[src/rtl/ac_motor_gate_guard.sv]
// Gate-output protection between the dead-time stages and the inverter gate drivers.
// Runs a bootstrap precharge, passes gate requests through in RUN, and latches shoot-through/overcurrent faults.
module ac_motor_gate_guard #(
  parameter int unsigned PRECHARGE    = 8,
  parameter int unsigned FAULT_FILTER = 3
) (
  input  logic       clk,
  input  logic       reset_n,
  input  logic       enable,
  input  logic       fault_clear,
  input  logic       fault_in,
  input  logic       s1_high,
  input  logic       s1_low,
  input  logic       s2_high,
  input  logic       s2_low,
  input  logic       s3_high,
  input  logic       s3_low,
  output logic       g1_high,
  output logic       g1_low,
  output logic       g2_high,
  output logic       g2_low,
  output logic       g3_high,
  output logic       g3_low,
  output logic       running,
  output logic       fault,
  output logic [1:0] fault_code
);

  typedef enum logic [1:0] {IDLE, ARM, RUN, FAULT} state_t;

  localparam logic [15:0] PRE_LAST   = 16'(PRECHARGE - 1);
  localparam logic [3:0]  FILT_LEVEL = 4'(FAULT_FILTER);
  localparam logic [5:0]  LOW_GATES  = 6'b010101;

  state_t      r_state;
  logic [15:0] r_preCnt;
  logic [3:0]  r_ocCnt;
  logic [5:0]  r_gates;
  logic        r_running;
  logic        r_fault;
  logic [1:0]  r_faultCode;

  state_t      w_nextState;
  logic [5:0]  w_nextGates;
  logic [1:0]  w_nextCode;
  logic [5:0]  w_sIn;
  logic        w_shoot;
  logic        w_precharged;
  logic        w_ocActive;
  logic [3:0]  w_ocInc;
  logic [3:0]  w_ocNext;
  logic        w_ocTrip;
  logic        w_shootTrip;

  assign w_sIn        = {s1_high, s1_low, s2_high, s2_low, s3_high, s3_low};
  assign w_shoot      = (s1_high & s1_low) | (s2_high & s2_low) | (s3_high & s3_low);
  assign w_precharged = (r_preCnt == PRE_LAST);
  assign w_ocActive   = (r_state == ARM) || (r_state == RUN);
  assign w_ocInc      = (r_ocCnt == 4'hF) ? r_ocCnt : r_ocCnt + 4'd1;
  assign w_ocNext     = (w_ocActive && fault_in) ? w_ocInc : 4'd0;
  assign w_ocTrip     = w_ocActive && fault_in && (w_ocInc >= FILT_LEVEL);
  // Shoot-through is checked on every edge whose requests would otherwise reach the gates,
  // including the ARM->RUN edge.
  assign w_shootTrip  = w_shoot &&
                        ((r_state == RUN) || ((r_state == ARM) && w_precharged && enable));

  always_comb begin
    w_nextState = r_state;
    w_nextGates = 6'b000000;
    w_nextCode  = r_faultCode;
    case (r_state)
      IDLE:    if (enable) w_nextState = ARM;
      ARM: begin
        if (w_ocTrip || w_shootTrip) w_nextState = FAULT;
        else if (!enable)            w_nextState = IDLE;
        else if (w_precharged)       w_nextState = RUN;
      end
      RUN: begin
        if (w_ocTrip || w_shootTrip) w_nextState = FAULT;
        else if (!enable)            w_nextState = IDLE;
      end
      FAULT:   if (fault_clear && !enable && !fault_in) w_nextState = IDLE;
      default: w_nextState = IDLE;
    endcase

    if (w_ocTrip || w_shootTrip)  w_nextCode = {w_ocTrip, w_shootTrip};
    else if (w_nextState == IDLE) w_nextCode = 2'd0;

    if (w_nextState == ARM)      w_nextGates = LOW_GATES;
    else if (w_nextState == RUN) w_nextGates = w_sIn;
  end

  always_ff @(posedge clk or negedge reset_n) begin
    if (!reset_n) begin
      r_state     <= IDLE;
      r_preCnt    <= 16'd0;
      r_ocCnt     <= 4'd0;
      r_gates     <= 6'b000000;
      r_running   <= 1'b0;
      r_fault     <= 1'b0;
      r_faultCode <= 2'd0;
    end else begin
      r_state     <= w_nextState;
      r_preCnt    <= ((r_state == ARM) && (w_nextState == ARM)) ? r_preCnt + 16'd1 : 16'd0;
      r_ocCnt     <= w_ocNext;
      r_gates     <= w_nextGates;
      r_running   <= (w_nextState == RUN);
      r_fault     <= (w_nextState == FAULT);
      r_faultCode <= w_nextCode;
    end
  end

  assign {g1_high, g1_low, g2_high, g2_low, g3_high, g3_low} = r_gates;
  assign running    = r_running;
  assign fault      = r_fault;
  assign fault_code = r_faultCode;

endmodule

[config.mk]
export PLATFORM = asap7
export DESIGN_NAME = ac_motor_gate_guard
export DESIGN_NICKNAME = d
export VERILOG_FILES = /design/src/rtl/ac_motor_gate_guard.sv
export SDC_FILE = /design/constraint.sdc
export NUM_CORES = 1
export LEC_CHECK = 0
export BUFFER_PORTS_ARGS = -buffer_cell BUFx2_ASAP7_75t_R
export CAP_MARGIN = 20
export CORE_UTILIZATION = 49
export CORNER = WC
export CTS_CLUSTER_DIAMETER = 25
export DETAILED_ROUTE_END_ITERATION = 10
export MAX_ROUTING_LAYER = M5
export PLACE_DENSITY = 0.77
export REMOVE_ABC_BUFFERS = 1
export SLEW_MARGIN = 20
export SYNTH_ARGS = -nofsm -noshare
export SYNTH_HDL_FRONTEND = slang
export SYNTH_SLANG_ARGS = --single-unit
[constraint.sdc]
# times in ps, capacitances in fF
create_clock -name clk -period 700 [get_ports clk]
set_input_delay 70 -clock clk [delete_from_list [all_inputs] [get_ports clk]]
set_output_delay 70 -clock clk [all_outputs]
set_load 10 [all_outputs]
[asap7_excerpts/config.mk]
# From asap7/config.mk (excerpt)
# The design's config.mk overrides what is set with ?=.
export DONT_USE_CELLS          = *x1p*_ASAP7* *xp*_ASAP7*
export DONT_USE_CELLS          += SDF* ICG*
export MIN_ROUTING_LAYER       ?= M2
export MIN_CLK_ROUTING_LAYER   ?= M4
export MAX_ROUTING_LAYER       ?= M7
[asap7_excerpts/tech.lef]
# From asap7/lef/asap7_tech_1x_201209.lef (excerpt)
LAYER M1
  TYPE ROUTING ;
  DIRECTION VERTICAL ;
  PITCH 0.036 ;
  WIDTH 0.018 ;
END M1
LAYER M2
  TYPE ROUTING ;
  DIRECTION HORIZONTAL ;
  WIDTH 0.018 ;
  PITCH 0.045 0.036 ;
END M2
LAYER M3
  TYPE ROUTING ;
  DIRECTION VERTICAL ;
  PITCH 0.036 ;
  WIDTH 0.018 ;
END M3
LAYER M4
  TYPE ROUTING ;
  DIRECTION HORIZONTAL ;
  PITCH 0.048 ;
  WIDTH 0.024 ;
END M4
LAYER M5
  TYPE ROUTING ;
  DIRECTION VERTICAL ;
  PITCH 0.048 ;
  WIDTH 0.024 ;
END M5
LAYER M6
  TYPE ROUTING ;
  DIRECTION HORIZONTAL ;
  PITCH 0.064 ;
  WIDTH 0.032 ;
END M6
LAYER M7
  TYPE ROUTING ;
  DIRECTION VERTICAL ;
  PITCH 0.064 ;
  WIDTH 0.032 ;
  TYPE ROUTING ;
  DIRECTION VERTICAL ;
END M7
# From asap7/lef/asap7sc7p5t_28_R_1x_220121a.lef (excerpt)
SITE asap7sc7p5t
  CLASS CORE ;
  SIZE 0.054 BY 0.270 ;
END asap7sc7p5t
[asap7_excerpts/setRC.tcl]
# From asap7/setRC.tcl (excerpt)
# Resistance in kohm and capacitance in fF, per um of wire. Final timing uses extracted values instead.
set_layer_rc -layer M2 -resistance 4.62311E-02 -capacitance 1.84542E-01
set_layer_rc -layer M3 -resistance 3.63251E-02 -capacitance 1.53955E-01
set_layer_rc -layer M4 -resistance 2.03083E-02 -capacitance 1.89434E-01
set_layer_rc -layer M5 -resistance 1.93005E-02 -capacitance 1.71593E-01
set_layer_rc -layer M6 -resistance 1.18619E-02 -capacitance 1.76146E-01
set_layer_rc -layer M7 -resistance 1.25311E-02 -capacitance 1.47030E-01
set_wire_rc -signal -resistance 3.23151E-02 -capacitance 1.73323E-01
set_wire_rc -clock -resistance 5.13971E-02 -capacitance 1.44549E-01
[asap7_excerpts/cells.lib]
/* An excerpt, not the whole library; the values are those that the flow read. It holds, for a
   selection of cell families, the type with the most instances after synthesis of run 1. Some cells
   of the worst setup path after synthesis of run 1 are included. Delay tables are given for some
   arcs of that path. Units and nominal conditions, the same in each file, are given once.
   Everything else is left out. */
/* asap7/lib/NLDM/asap7sc7p5t_INVBUF_RVT_SS_nldm_220122.lib.gz */
library (asap7sc7p5t_INVBUF_RVT_SS_nldm_211120) {
  delay_model : table_lookup;
  capacitive_load_unit (1,ff);
  leakage_power_unit : "1pW";
  time_unit : "1ps";
  voltage_unit : "1V";
  input_threshold_pct_fall : 50;
  input_threshold_pct_rise : 50;
  nom_temperature : 100;
  nom_voltage : 0.63;
  output_threshold_pct_fall : 50;
  output_threshold_pct_rise : 50;
  slew_lower_threshold_pct_fall : 10;
  slew_lower_threshold_pct_rise : 10;
  slew_upper_threshold_pct_fall : 90;
  slew_upper_threshold_pct_rise : 90;
  operating_conditions (PVT_0P63V_100C) {
    process : 1;
    temperature : 100;
    voltage : 0.63;
  }
  cell (INVx1_ASAP7_75t_R) {
    area : 0.04374;
    leakage_power () {
      value : 707.158;
    }
    pin (Y) {
      direction : output;
      function : "!A";
    }
    pin (A) {
      direction : input;
      capacitance : 0.578766;
      rise_capacitance : 0.578766;
      fall_capacitance : 0.578112;
    }
  }
}
/* asap7/lib/NLDM/asap7sc7p5t_SEQ_RVT_SS_nldm_220123.lib */
library (asap7sc7p5t_SEQ_RVT_SS_nldm_220123) {
  lu_table_template (delay_template_7x7) {
    variable_1 : input_net_transition;
    variable_2 : total_output_net_capacitance;
  }
  cell (DFFASRHQNx1_ASAP7_75t_R) {
    area : 0.37908;
    leakage_power () {
      value : 4004.39;
    }
    pin (QN) {
      direction : output;
      function : "IQN";
      timing () {
        related_pin : "CLK";
        timing_sense : non_unate;
        timing_type : rising_edge;
        cell_fall (delay_template_7x7) {
          index_1 ("5, 10, 20, 40, 80, 160, 320");
          index_2 ("0.72, 1.44, 2.88, 5.76, 11.52, 23.04, 46.08");
          values ( \
            "80.3453, 89.6984, 103.894, 124.444, 157.11, 215.258, 327.35", \
            "82.1774, 91.5516, 105.75, 126.286, 158.988, 217.08, 329.112", \
            "85.879, 95.2297, 109.433, 129.978, 162.66, 220.817, 332.963", \
            "92.7843, 102.134, 116.347, 136.878, 169.595, 227.733, 339.94", \
            "103.8, 113.186, 127.4, 147.952, 180.674, 238.76, 350.848", \
            "119.48, 128.851, 143.06, 163.615, 196.357, 254.443, 366.515", \
            "141.763, 151.05, 165.217, 185.76, 218.484, 276.574, 388.898" \
          );
        }
      }
    }
    pin (CLK) {
      direction : input;
      capacitance : 0.433982;
      rise_capacitance : 0.433982;
      fall_capacitance : 0.433396;
    }
    pin (D) {
      direction : input;
      capacitance : 0.527811;
      rise_capacitance : 0.527811;
      fall_capacitance : 0.521693;
    }
    pin (RESETN) {
      direction : input;
      capacitance : 0.704025;
      rise_capacitance : 0.704025;
      fall_capacitance : 0.701066;
    }
    pin (SETN) {
      direction : input;
      capacitance : 1.02641;
      rise_capacitance : 1.02641;
      fall_capacitance : 1.0259;
    }
    ff (IQN,IQNN) {
      clear : "!SETN";
      clocked_on : "CLK";
      next_state : "!D";
      preset : "!RESETN";
    }
  }
}
/* asap7/lib/NLDM/asap7sc7p5t_SIMPLE_RVT_SS_nldm_211120.lib.gz */
library (asap7sc7p5t_SIMPLE_RVT_SS_nldm_211120) {
  lu_table_template (delay_template_7x7_x1) {
    variable_1 : input_net_transition;
    variable_2 : total_output_net_capacitance;
  }
  cell (AND3x1_ASAP7_75t_R) {
    area : 0.08748;
    leakage_power () {
      value : 1507.8;
    }
    pin (Y) {
      direction : output;
      function : "(A * B * C)";
    }
    pin (A) {
      direction : input;
      capacitance : 0.548668;
      rise_capacitance : 0.547046;
      fall_capacitance : 0.548668;
    }
    pin (B) {
      direction : input;
      capacitance : 0.511133;
      rise_capacitance : 0.511133;
      fall_capacitance : 0.501984;
    }
    pin (C) {
      direction : input;
      capacitance : 0.510343;
      rise_capacitance : 0.510343;
      fall_capacitance : 0.499426;
    }
  }
  cell (OR4x2_ASAP7_75t_R) {
    area : 0.11664;
    pin (Y) {
      direction : output;
      function : "(A) + (B) + (C) + (D)";
      timing () {
        related_pin : "B";
        timing_sense : positive_unate;
        timing_type : combinational;
        cell_fall (delay_template_7x7_x1) {
          index_1 ("5, 10, 20, 40, 80, 160, 320");
          index_2 ("1.44, 2.88, 5.76, 11.52, 23.04, 46.08, 92.16");
          values ( \
            "67.2584, 74.5962, 85.9827, 104.242, 135.424, 192.755, 304.814", \
            "68.2068, 75.5472, 86.959, 105.274, 136.383, 193.705, 305.802", \
            "70.0432, 77.3564, 88.7897, 107.104, 138.215, 195.582, 307.634", \
            "73.9516, 81.2867, 92.6951, 111, 142.176, 199.516, 311.579", \
            "82.4873, 89.7915, 101.132, 119.363, 150.517, 207.85, 319.914", \
            "96.2331, 103.833, 115.75, 134.388, 165.949, 223.393, 335.479", \
            "118.557, 126.657, 138.937, 158.308, 190.263, 248.538, 360.946" \
          );
        }
      }
    }
    pin (A) {
      direction : input;
      capacitance : 0.552405;
      rise_capacitance : 0.552405;
      fall_capacitance : 0.549539;
    }
    pin (B) {
      direction : input;
      capacitance : 0.507768;
      rise_capacitance : 0.502004;
      fall_capacitance : 0.507768;
    }
    pin (C) {
      direction : input;
      capacitance : 0.505396;
      rise_capacitance : 0.498599;
      fall_capacitance : 0.505396;
    }
    pin (D) {
      direction : input;
      capacitance : 0.523285;
      rise_capacitance : 0.51394;
      fall_capacitance : 0.523285;
    }
  }
}
# Word level (Yosys, flattened, before mapping)
# Cells that the tools add are included.
op_classes:
  add_sub_neg: 2
  bitwise: 5
  n_mux: 15
  reduce_logical: 16
  eq_ne: 8
  n_lt_le_gt_ge: 1
op_table:
  columns: ["cell", "n"]
  rows:
  - ["2-bit two-way mux", 9]
  - ["16-bit by 1-bit adder with 16-bit output, second input constant", 1]
  - ["16-bit by 3-bit == test with 1-bit output, second input constant", 1]
  - ["16-bit two-way mux", 1]
  - ["6-bit two-way mux", 2]
  - ["2-bit == test, second input constant", 4]
  - ["1-bit logical AND", 8]
  - ["4-bit two-way mux", 2]
  - ["2-bit case mux with 4 select lines", 1]
  - ["4-bit by 1-bit adder with 4-bit output, second input constant", 1]
  - ["2-bit by 1-bit == test with 1-bit output, second input constant", 2]
  - ["4-bit == test, second input constant", 1]
  - ["4-bit by 2-bit >= comparator with 1-bit output, second input constant", 1]
  - ["2-bit logical NOT", 2]
  - ["1-bit bitwise AND", 3]
  - ["1-bit logical OR", 3]
  - ["1-bit logical NOT", 2]
  - ["1-bit OR", 2]
  - ["2-bit nonzero test", 1]
word_totals:
  output_inout_bits: 10
  regBits: 32
  inputBits: 11
  wordCells: 54

# Depth between registers and ports, before layout
# Gate-level depths: netlist of run 1.
logic_depth:
  ltp_word: 11
  ltp_mapped: 10

# Worst setup path before layout of run 1
# No wires, ideal clock.
synth_timing:
  kind: "reg2reg"
  start: "reg r_preCnt[0]"
  end: "reg r_preCnt[15]"
  slack_ps: 159.8
  path_buffers: 0
  path_stages_with_launch: 7
  setup_ps: 33.1
  t_arrival_ps: 507.1
  path_cell_list: "DFFASRHQNx1 -> OR5x2 -> OR4x2 -> OR3x1 -> OR3x1 -> XOR2x2 -> AND2x4"
synth_between:
  elab_chain_cells: 11
  elab_cells_between_ends: 15
synth_rtl:
  columns: ["element", "line_no", "text"]
  rows:
  - ["from (decl)", "36", "logic [15:0] r_preCnt;"]
  - ["from (signal assigned)", "104", "r_preCnt <= ((r_state == ARM) && (w_nextState == ARM)) ? r_preCnt + 16'd1 : 16'd0;"]
  - ["16-bit by 3-bit == test with 1-bit output", "57", "assign w_precharged = (r_preCnt == PRE_LAST);"]
  - ["1-bit logical AND (2 in series)", "65", "((r_state == RUN) || ((r_state == ARM) && w_precharged && enable));"]
  - ["1-bit logical OR", "65", null]
  - ["1-bit logical AND", "64", "assign w_shootTrip = w_shoot &&"]
  - ["1-bit logical OR", "74, 79", null]
  - ["2-bit two-way mux, on equally long branches", "79, 74", null]
  - ["2-bit case mux with 4 select lines", "71", "case (r_state)"]
  - ["2-bit by 1-bit == test with 1-bit output", "104", null]
  - ["1-bit logical AND", "104", null]
  - ["16-bit two-way mux (*)", "104", null]
# Every way passes the cells marked *; elsewhere a longest branch is shown, timed or not.
# A chain may end at the register's enable or synchronous reset.

# Final worst setup path of run 1
# Same ends and word-level chain as after synthesis.

# The excerpt's cells in the synthesized netlist of run 1
synth_cell_usage:
  columns: ["cell", "n", "total_area_um2"]
  rows:
  - ["DFFASRHQNx1", 32, 12.131]
  - ["INVx1", 19, 0.831]
  - ["AND3x1", 13, 1.137]
  - ["OR4x2", 1, 0.117]
  - ["types not in the excerpt (29)", 90, 9.900]
  - ["all cells", 155, 24.115]

# Cell delays on the worst setup path before layout of run 1
# No wires, ideal clock.
synth_launch:
  kind: "reg2reg"
  launch_clock_arrival_ps: 0.0
synth_path_arcs:
  columns: ["cell", "arc", "edge_in_out", "input_transition_ps", "fanout", "output_load_fF", "cell_delay_ps"]
  rows:
  - ["DFFASRHQNx1", "CLK to QN", "rise to fall", 0.0, 6, 4.34, 112.5]
  - ["OR5x2", "E to Y", "fall to fall", 73.7, 6, 3.44, 107.8]
  - ["OR4x2", "B to Y", "fall to fall", 44.4, 4, 3.13, 83.2]
  - ["OR3x1", "C to Y", "fall to fall", 37.6, 4, 3.13, 65.4]
  - ["OR3x1", "C to Y", "fall to fall", 43.0, 2, 1.75, 57.9]
  - ["XOR2x2", "B to Y", "fall to rise", 29.8, 1, 0.91, 54.4]
  - ["AND2x4", "B to Y", "rise to rise", 16.5, 1, 0.53, 26.0]
synth_path_end:
  t_arrival_ps: 507.1
  t_required_ps: 666.9
  slack_ps: 159.8

==> results of run 1 <==
-- stage by stage --
stage	std cells	power [W]
after floorplan	181	0.0001193
final	259	0.0001569
after detailed placement	251	0.0001326
after CTS	259	0.0001580
after global placement	251	0.0001323
after global routing	259	0.0001632
-- layout make-up --
class / instances / share of cell area, %
clock buffer: 7 / 2.241
clock inverter: 1 / 0.2547
inverter: 20 / 3.209
multi-input combinational: 97 / 36.83
sequential: 32 / 42.38
tap: 50 / 5.094
tie: 32 / 4.890
timing repair buffer: 20 / 5.094
-- cells by family (layout without fill, tap and decap cells) --
kind of cell              count (synthesis)  count (layout)  share of synthesized area [%]
AOI/OAI and AO/OA                        17              17                          7.799
xor gates and xnor gates                  5               5                          3.325
buffers and inverters                    25              48                          5.804
DFF                                      32              32                          50.30
other                                     1              32                         0.1814
and+or+nand+nor                          75              75                          32.59
-- sequential cells by signal, indices dropped and copies added, names as in the netlist --
name / flops
r_state: 2
r_ocCnt: 4
running: 1
fault_code: 2
r_gates: 6
fault: 1
r_preCnt: 16
-- worst reg2reg max path, stage delays in order (launching register included) --
cell	delay (ps)
DFFASRHQNx1	132
OR5x2	111
OR4x2	85
OR3x1	68
OR3x1	59
XOR2x2	55
AND2x4	26
-- power by group --
| group | internal, W | leakage (nW) | total (W) | switching, W |
|---|---|---|---|---|
| combinational | 0.0000285 | 208 | 0.0000799 | 0.0000512 |
| clock | 0.0000119 | 11.0 | 0.0000257 | 0.0000138 |
| sequential | 0.0000436 | 62.1 | 0.0000513 | 0.00000761 |
-- synthesized netlist by cell type, drive strengths merged, types with 2 or more instances --
cell / count
AND5: 2
NOR3: 2
OR2: 6
BUF: 5
AO21: 5
AND4: 5
AOI21: 2
AO32: 2
NOR2: 2
DFFASRHQN: 32
XOR2: 5
INV: 20
AND3: 19
NAND2: 12
OR3: 11
OR4: 2
AND2: 12
OAI21: 5
-- path summary, 6_finish.rpt --
check | start | endpoint | slack (ps) | cells after the start
max | r_preCnt[0]$_DFF_PN0_ | r_preCnt[15]$_DFF_PN0_ | 137 | 6
min | s1_high | r_gates[5]$_DFF_PN0_ | 11 | 2
max reg2reg | r_preCnt[0]$_DFF_PN0_ | r_preCnt[15]$_DFF_PN0_ | 137 | 6
min reg2reg | fault_code[1]$_DFFE_PN0P_ | fault_code[1]$_DFFE_PN0P_ | 106 | 2
max in group asynchronous | reset_n | r_preCnt[4]$_DFF_PN0_ | 625 | 1
min in group asynchronous | reset_n | r_ocCnt[1]$_DFF_PN0_ | 24 | 1
-- per-layer routing --
layer | GRT usage, % | share of wire, % | vias up
M7 | - | 0 | -
M6 | - | 0 | 0
M5 | 2.508 | 4.1 | 0
M4 | 2.865 | 9.9 | 17
M3 | 11.36 | 49 | 54
M2 | 12.65 | 37 | 815
M1 | - | - | 593
-- layout by cell type (no fill, tap or decap), types with 2 or more instances in the layout --
cell type and instances:
DFFASRHQNx1 32, TIEHIx1 32, BUFx2 26, INVx1 19
AND3x1 13, NAND2x1 12, AND2x2 11, OR3x1 11
XOR2x2 5, OAI21x1 5, AO21x1 5, AND3x4 5
OR2x2 4, AND4x1 4, NOR3x1 2, AND5x1 2
AOI21x1 2, AO32x1 2, OR2x4 2, NOR2x1 2
==> results_dict.tcl, run 1 <==
set metrics [dict create \
    start_kind "flip-flop" \
    io_pins 21 \
    postSynthAreaPerCell_um2 0.1556 \
    grt_pass1_vias 1390 \
    drc_errors 0 \
    initial_core_util_pct 51.29 \
    synth_area_um2 24.12 \
    synthArstFlopShare_pct 100.0 \
    overflow 0 \
    yosys-top-cells-area "DFFASRHQNx1 (50%), AND3x1 (4.7%), NAND2x1 (4.4%)" \
    synth_top_cell_by_area "DFFASRHQNx1" \
    clk_latency_ps 76 \
    setup_viol 0 \
    finalSetupTns_ps 0 \
    timing.final.crit_period_ps 563.2 \
    dr_total_vias 1479 \
    worst_ep_arrival_time_ps 611 \
    cts_setup_buffers 0 \
    holdWs_ps 10.97 \
    synth_cell_type_count 33 \
    ant_nets 0 \
    cp_common_cell "OR3x1" \
    port_buffers 20 \
    finalCritPeriodShare_pct 80.45 \
    power_density_nw_per_um2 5482 \
    nets 219 \
    grt_pass1_wl_um 596 \
    vias_per_cell 5.710 \
    placed_area_um2 27.91 \
    cts_resized 0 \
    syn_inst 155 \
    grt_usage_pct 7.762 \
    drt_wl_total_um 342 \
    final_cell_area_um2 28.62 \
    row_count 25 \
    cts_tree "done" \
    routedWlPerCell_um 1.320 \
    fp.dieArea_um2 81.27 \
    place_hpwl_um 260 \
    cts_num_sinks 32 \
    worst_pin_slew_ps 208.9 \
    drive_above_1_share_pct 31.10 \
    skew_ps 6.740 \
    worstPathRequired_ps 747 \
    synth_top_cell_area_share_pct 50.30 \
    leakagePower_nw 281.5 \
    crit_family "simple AND/OR/NAND/NOR gates" \
    clk_path_buf_depth 2 \
    endpoint_kind "flip-flop" \
    gp_congestion 0.5715 \
    cts-buffers-inserted 5 \
    ir_worst_vdd_uv 1209 \
    wl_m4_um 34 \
    worstPathMaxFanout 6 \
    root_buffer "BUFx2" \
    worst_slack_ps 136.8 \
    areaGrowthSynthToFinish_pct 18.68 \
    fin_util_pct 60.87 \
    antenna_cells 0 \
    ys_warn_count 1 \
    initialDrtViolationCount 47 \
    grt_max_degree 33 \
    critPathKind "reg2reg" \
    slowest_delay_ps 132 \
    path_cells "OR5x2 -> OR4x2 -> OR3x1 -> OR3x1 -> XOR2x2 -> AND2x4" \
    die_h_um 9.015 \
    worst_path_max_delay_cell "DFFASRHQNx1" \
    slew_headroom_pct 34.73 \
    coreArea_um2 47.02 \
    synth-seq-cells 32 \
    worstPathBufferInverterCount 0 \
    hp-class "in2reg" \
    first_pass_iters 3 \
    hold_viol_final 0 \
    dp_slack_ps 145.7 \
    postCtsHoldBufs 0 \
    fillerInstances 244 \
    cts_max_level 2 \
    max-cap-violations 0 \
    slew_viol_final 0 \
    grt_setup_unrepaired "false" \
    synth_ff_type "DFFASRHQNx1" \
    ys_seq_area_share_pct 50.30 \
    wl_m2_um 126 \
    m3WireLength_um 167 \
    outcome "completed" \
    multi_input_area_um2 10.54 \
    max_freq_mhz 1776 \
    regArea_um2 12.13 \
    clk_pin_slew_ps 46 \
    die_w_um 9.015 \
]
(Power assumes the default switching activity.)
==> run 2: changes to the inputs <==
Clock period 700 ps to 589 ps, I/O delays scaled along.
==> run 2 against run 1 <==
  * Fmax about the same
  * Worst setup slack got worse by 110 ps
  * Cell area increased by 1.9%
  * Routed wire length increased by 6.1%
  * Critical endpoint unchanged
  * Largest cell class unchanged
==> results_dict.tcl, run 2 (synthesis gave the netlist of run 1 again) <==
set metrics [dict create \
    row_count 25 \
    ir_worst_vdd_uv 1161 \
    wl_m2_um 129 \
    timing.final.crit_period_ps 563.0 \
    antenna_cells 0 \
    slew_headroom_pct 35.17 \
    outcome "completed" \
    finalSetupTns_ps 0 \
    power_density_nw_per_um2 6478 \
    fillerInstances 238 \
    cts-buffers-inserted 5 \
    cellInternalPower_w 0.0001016 \
    max-cap-violations 0 \
    regToRegEndpoint "r_preCnt[15]$_DFF_PN0_" \
    ant_nets 0 \
    clk_path_buf_depth 2 \
    cts_max_level 2 \
    swShare_pct 46.07 \
    routedWlPerCell_um 1.360 \
    largest_reg_flops 16 \
    m3WireLength_um 182 \
    p_seq_share_pct 31.6 \
    wl_m4_um 33 \
    hp-class "in2reg" \
    top_regs "r_preCnt (16), r_gates (6), r_ocCnt (4)" \
    min_path_cells 2 \
    hold_start "s3_low" \
    hold_viol_final 0 \
    nets 227 \
    clk_latency_ps 75 \
    worst_pin_slew_ps 207.5 \
    gp_congestion 0.5543 \
    fp.dieArea_um2 81.27 \
    rr_worst_depth 6 \
    cts_num_sinks 32 \
    coreArea_um2 47.02 \
    worst_path_max_delay_cell "DFFASRHQNx1" \
    port_buffers 20 \
    io_pins 21 \
    clk_pin_slew_ps 44 \
    critPathKind "reg2reg" \
    slew_viol_final 0 \
    p_sw_w 0.00008707 \
    max_freq_mhz 1776 \
    cts_setup_buffers 0 \
    root_buffer "BUFx2" \
    overflow 0 \
    worstPathRequired_ps 634 \
    path_cells "OR5x2 -> OR4x2 -> OR3x1 -> OR3x1 -> XOR2x2 -> AND2x4" \
    areaGrowthSynthToFinish_pct 20.98 \
    grt_max_degree 33 \
    initialDrtViolationCount 23 \
    die_h_um 9.015 \
    worstPathMaxFanout 6 \
    drc_errors 0 \
    whs_endpoint "r_gates[0]$_DFF_PN0_" \
    dp_cells 256 \
    grt_usage_pct 7.853 \
    worst_ep_arrival_time_ps 608 \
    grt_pass1_vias 1454 \
    die_w_um 9.015 \
    grt_setup_unrepaired "false" \
    place_hpwl_um 268.2 \
    finalCritPeriodShare_pct 95.58 \
    slowest_delay_ps 128 \
    layoutNonFillerInstCount 267 \
    p_clk_share_pct 15.7 \
    start_kind "flip-flop" \
    endpoint_kind "flip-flop" \
    setup_viol 0 \
    drt_wl_total_um 363 \
    dr_total_vias 1554 \
    drive_above_1_share_pct 33.64 \
    cts_tree "done" \
    pwr-share-comb_pct 52.7 \
    skew_ps 8.717 \
    finalPower_w 0.0001890 \
    grt_pass1_wl_um 605 \
    vias_per_cell 5.820 \
    reg2reg_slack_ps 26 \
    largest_register "r_preCnt" \
    final_common_cell "BUFx2" \
    initial_core_util_pct 51.29 \
    layout_common_cells "BUFx2 (35), DFFASRHQNx1 (32), TIEHIx1 (32)" \
    cp_common_cell "OR3x1" \
    leakagePower_nw 290.0 \
    fin_util_pct 62.05 \
    first_pass_iters 2 \
    r2r_start "r_preCnt[1]$_DFF_PN0_" \
]
[run 2: changes by cell type in the layout (fill, tap and decap cells not counted)]
| cell | change |
|---|---|
| BUFx2 | +9 |
| BUFx10 | -1 |
| BUFx8 | +1 |
| INVx3 | -1 |
[run 2: metrics by stage]
| step | hold WS [ps] | setup WS, ps | instance area [um2] |
|---|---|---|---|
| global route | 5.328 | 17.50 | 29.17 |
| global placement | 89.18 | 43.76 | 28.27 |
| detailed placement | 89.24 | 36.80 | 28.27 |
| floorplan | 30.65 | 48.15 | 24.99 |
| CTS | 0.1395 | 26.88 | 29.03 |
| finish | 10.92 | 26.05 | 29.17 |
[run 2: power groups by stage]
| stage | Combinational (W) | Sequential (W) | Clock [W] |
|---|---|---|---|
| global route | 0.000104 | 0.0000607 | 0.0000312 |
| global placement | 0.0000992 | 0.0000609 | 0 |
| CTS | 0.0000998 | 0.0000598 | 0.0000299 |
| floorplan | 0.0000805 | 0.0000612 | 0 |
| detailed placement | 0.0000994 | 0.0000610 | 0 |
| finish | 0.0000996 | 0.0000598 | 0.0000296 |
[run 2: area by class of cell]
| type | count | area, um2 | share of cell area, % |
|---|---|---|---|
| Tap cell | 50 | 1.458 | 4.997 |
| Inverter | 20 | 0.9185 | 3.148 |
| Sequential cell | 32 | 12.13 | 41.58 |
| Tie cell | 32 | 1.400 | 4.798 |
| Timing Repair Buffer | 28 | 2.041 | 6.996 |
| Multi-Input combinational cell | 97 | 10.54 | 36.13 |
| Clock buffer | 8 | 0.6853 | 2.349 |
[run 2: timing repair]
item | in CTS | in global routing
hold endpoints to repair | 1 | 2
endpoints found under the setup margin | 0 | 0
hold buffers | 1 | 2
resized for setup | 0 | 0
[run 2: worst max-delay path by stage]
stage / slack (ps) / startpoint / endpoint
3_5_place_dp: 37 / r_preCnt[1]$_DFF_PN0_ / r_preCnt[15]$_DFF_PN0_
5_1_grt: 17 / r_preCnt[1]$_DFF_PN0_ / r_preCnt[15]$_DFF_PN0_
2_1_floorplan: 48 / r_preCnt[0]$_DFF_PN0_ / r_preCnt[15]$_DFF_PN0_
4_1_cts: 27 / r_preCnt[1]$_DFF_PN0_ / r_preCnt[15]$_DFF_PN0_
6_report: 26 / r_preCnt[1]$_DFF_PN0_ / r_preCnt[15]$_DFF_PN0_
3_3_place_gp: 44 / r_preCnt[1]$_DFF_PN0_ / r_preCnt[15]$_DFF_PN0_
[run 2: layer usage]
layer	share of wire [%]	track usage, %
M7	0	-
M6	0	-
M5	4.7	2.617
M4	9.1	2.604
M3	50	12.28
M2	36	12.03
[run 2: worst max-delay path, delay by kind of cell, from the launching register on]
kind / cells / cell delay, ps
xor+xnor: 1 / 55
flops: 1 / 128
simple gates: 5 / 348
==> run 3: changes to the inputs <==
Settings changed: ABC_AREA from default to 1.
==> run 3 against run 2 <==
  * Fmax is 5.1% higher
  * Synthesized cell count grew 12%
  * Critical path type unchanged
  * Critical endpoint is now r_preCnt[14]$_DFF_PN0_
  * Final cell count is 8.6% higher
  * Hold slack lost 6.2 ps
  * Critical path depth grew 4
  * First-iteration DRC count is 39% lower
==> results_dict.tcl, run 3 <==
set metrics [dict create \
    cts_tree "done" \
    synth_top_cell_area_share_pct 44.78 \
    clk_path_buf_depth 2 \
    yosysMostFrequentCell "DFFASRHQNx1" \
    multi_input_area_um2 12.93 \
    ys_warn_count 1 \
    synth-simple-area-share_pct 33.85 \
    slew_headroom_pct 33.96 \
    vias_per_cell 5.348 \
    yosys-top-cells-area "DFFASRHQNx1 (45%), NOR3x2 (5.4%), INVx1 (5.0%)" \
    leakagePower_nw 289.5 \
    coreArea_um2 53.93 \
    finalCritPeriodShare_pct 90.98 \
    worst_pin_slew_ps 211.3 \
    cts_resized 0 \
    skew_ps 6.546 \
    largest_reg_flops 16 \
    clk_pin_slew_ps 46 \
    cts_num_sinks 32 \
    placed_area_um2 31.29 \
    nets 246 \
    ir_worst_vdd_uv 1753 \
    worst_slack_ps 53.14 \
    worst_ep_arrival_time_ps 587 \
    clk_latency_ps 75 \
    largest_register "r_preCnt" \
    antenna_cells 0 \
    grt_pass1_wl_um 641 \
    synth_commonest_cells "DFFASRHQNx1 (32), INVx1 (31), NOR2x1 (15), NAND2x1 (11), AND2x2 (8)" \
    synth_area_um2 27.09 \
    synthArstFlopShare_pct 100.0 \
    worstPathMaxFanout 5 \
    worstPathRequired_ps 640 \
    layout_common_cells "DFFASRHQNx1 (32), TIEHIx1 (32), INVx1 (31), BUFx2 (31), NOR2x1 (15)" \
    syn_inst 173 \
    fin_util_pct 60.02 \
    areaGrowthSynthToFinish_pct 19.48 \
    fp.dieArea_um2 89.02 \
    synth_top_cell_by_area "DFFASRHQNx1" \
    gp_congestion 0.5835 \
    synth_ff_type "DFFASRHQNx1" \
    max-cap-violations 0 \
    grt_pass1_vias 1528 \
    timing.final.crit_period_ps 535.9 \
    regArea_um2 12.13 \
    ant_nets 0 \
    drt_wl_total_um 360 \
    cts-buffers-inserted 5 \
    ys_seq_area_share_pct 44.78 \
    initial_core_util_pct 50.23 \
    port_buffers 20 \
    holdWs_ps 4.770 \
    place_hpwl_um 284.3 \
    power_density_nw_per_um2 5709 \
    grt_setup_unrepaired "false" \
    endpoint_kind "flip-flop" \
    synth_fa_ha_area_share_pct 0 \
    outcome "completed" \
    top_regs "r_preCnt (16), r_gates (6), r_ocCnt (4)" \
    root_buffer "BUFx2" \
    grt_max_degree 33 \
    routedWlPerCell_um 1.241 \
    postSynthAreaPerCell_um2 0.1566 \
    synth-xor-area-share_pct 3.552 \
    overflow 0 \
    max_freq_mhz 1866 \
    die_h_um 9.435 \
    fillerInstances 287 \
    drc_errors 0 \
    finalSetupTns_ps 0 \
    first_pass_iters 2 \
    synth_comb_area_leader "simple AND/OR/NAND/NOR gates" \
    io_pins 21 \
    hp-class "in2reg" \
    initialDrtViolationCount 14 \
    setup_viol 0 \
    critPathKind "reg2reg" \
    cts_max_level 2 \
    synth-seq-cells 32 \
    cts_setup_buffers 0 \
    dr_total_vias 1551 \
    start_kind "flip-flop" \
    dp_slack_ps 54.67 \
    slew_viol_final 0 \
    synth_compound_area_share_pct 10.33 \
    grt_usage_pct 7.383 \
    row_count 27 \
    die_w_um 9.435 \
    hold_viol_final 0 \
    drive_above_1_share_pct 33.05 \
    final_cell_area_um2 32.37 \
    synth_cell_type_count 29 \
]
-- run 3: final timing paths --
kind | start | to | slack, ps | cells past startpoint
setup / recovery | r_preCnt[0]$_DFF_PN0_ | r_preCnt[14]$_DFF_PN0_ | 53 | 10
hold / removal | s1_low | r_gates[4]$_DFF_PN0_ | 5 | 3
setup reg to reg | r_preCnt[0]$_DFF_PN0_ | r_preCnt[14]$_DFF_PN0_ | 53 | 10
hold reg to reg | fault_code[0]$_DFFE_PN0P_ | fault_code[0]$_DFFE_PN0P_ | 81 | 1
max in group asynchronous | reset_n | fault_code[1]$_DFFE_PN0P_ | 522 | 1
min in group asynchronous | reset_n | r_preCnt[5]$_DFF_PN0_ | 13 | 1
-- run 3: worst max-delay path, stage by stage (launching register included) --
cell,delay (ps)
DFFASRHQNx1,112
NOR2x2,38
NAND2x1,39
NOR3x1,43
NAND3x1,49
NOR2x1,52
NAND3x1,40
NOR2x1,45
NAND3x1,44
NOR2x1,28
NOR3x1,21
-- run 3: cell families (layout without fill, tap and decap cells) --
family,Yosys count,in the layout
compound gates,24,24
xor+xnor,6,6
buf+inv,38,70
flops,32,32
other cells,1,32
simple gates,72,72
-- run 3: repair_timing --
item / 4_1_cts / 5_1_grt
hold endpoints to repair: 3 / 2
setup endpoints to repair: 0 / 0
hold buffers: 3 / 2
-- run 3: where the power goes --
part           internal, W  switching, W  total (W)  leakage, nW
combinational    0.0000281     0.0000712  0.0000996          217
sequential       0.0000482    0.00000608  0.0000543         61.5
clock            0.0000142     0.0000168  0.0000309         11.0
-- run 3: stage by stage --
stage               cells  total power (W)
global placement      277        0.0001549
floorplan             202        0.0001391
CTS                   288        0.0001864
finish                290        0.0001848
detailed placement    277        0.0001555
global route          290        0.0001923
-- run 3: metal layers --
layer  global-route usage [%]  wire (um)  vias up
M1                          -          -      623
M2                      11.85        134      860
M3                      11.23        183       49
M4                      1.896         22       19
M5                      2.852         19        0
M6                          -          0        0
M7                          -          0        -
-- run 3: area by class of cell --
cell class              instances  share of cell area, %
multi-input cells             102                  39.96
inverters                      36                  5.090
flip-flops and latches         32                  37.48
tie cells                      32                  4.324
clock inverters                 1                 0.2252
well taps                      54                  4.865
clock buffers                   7                  1.982
repair buffers                 26                  6.081
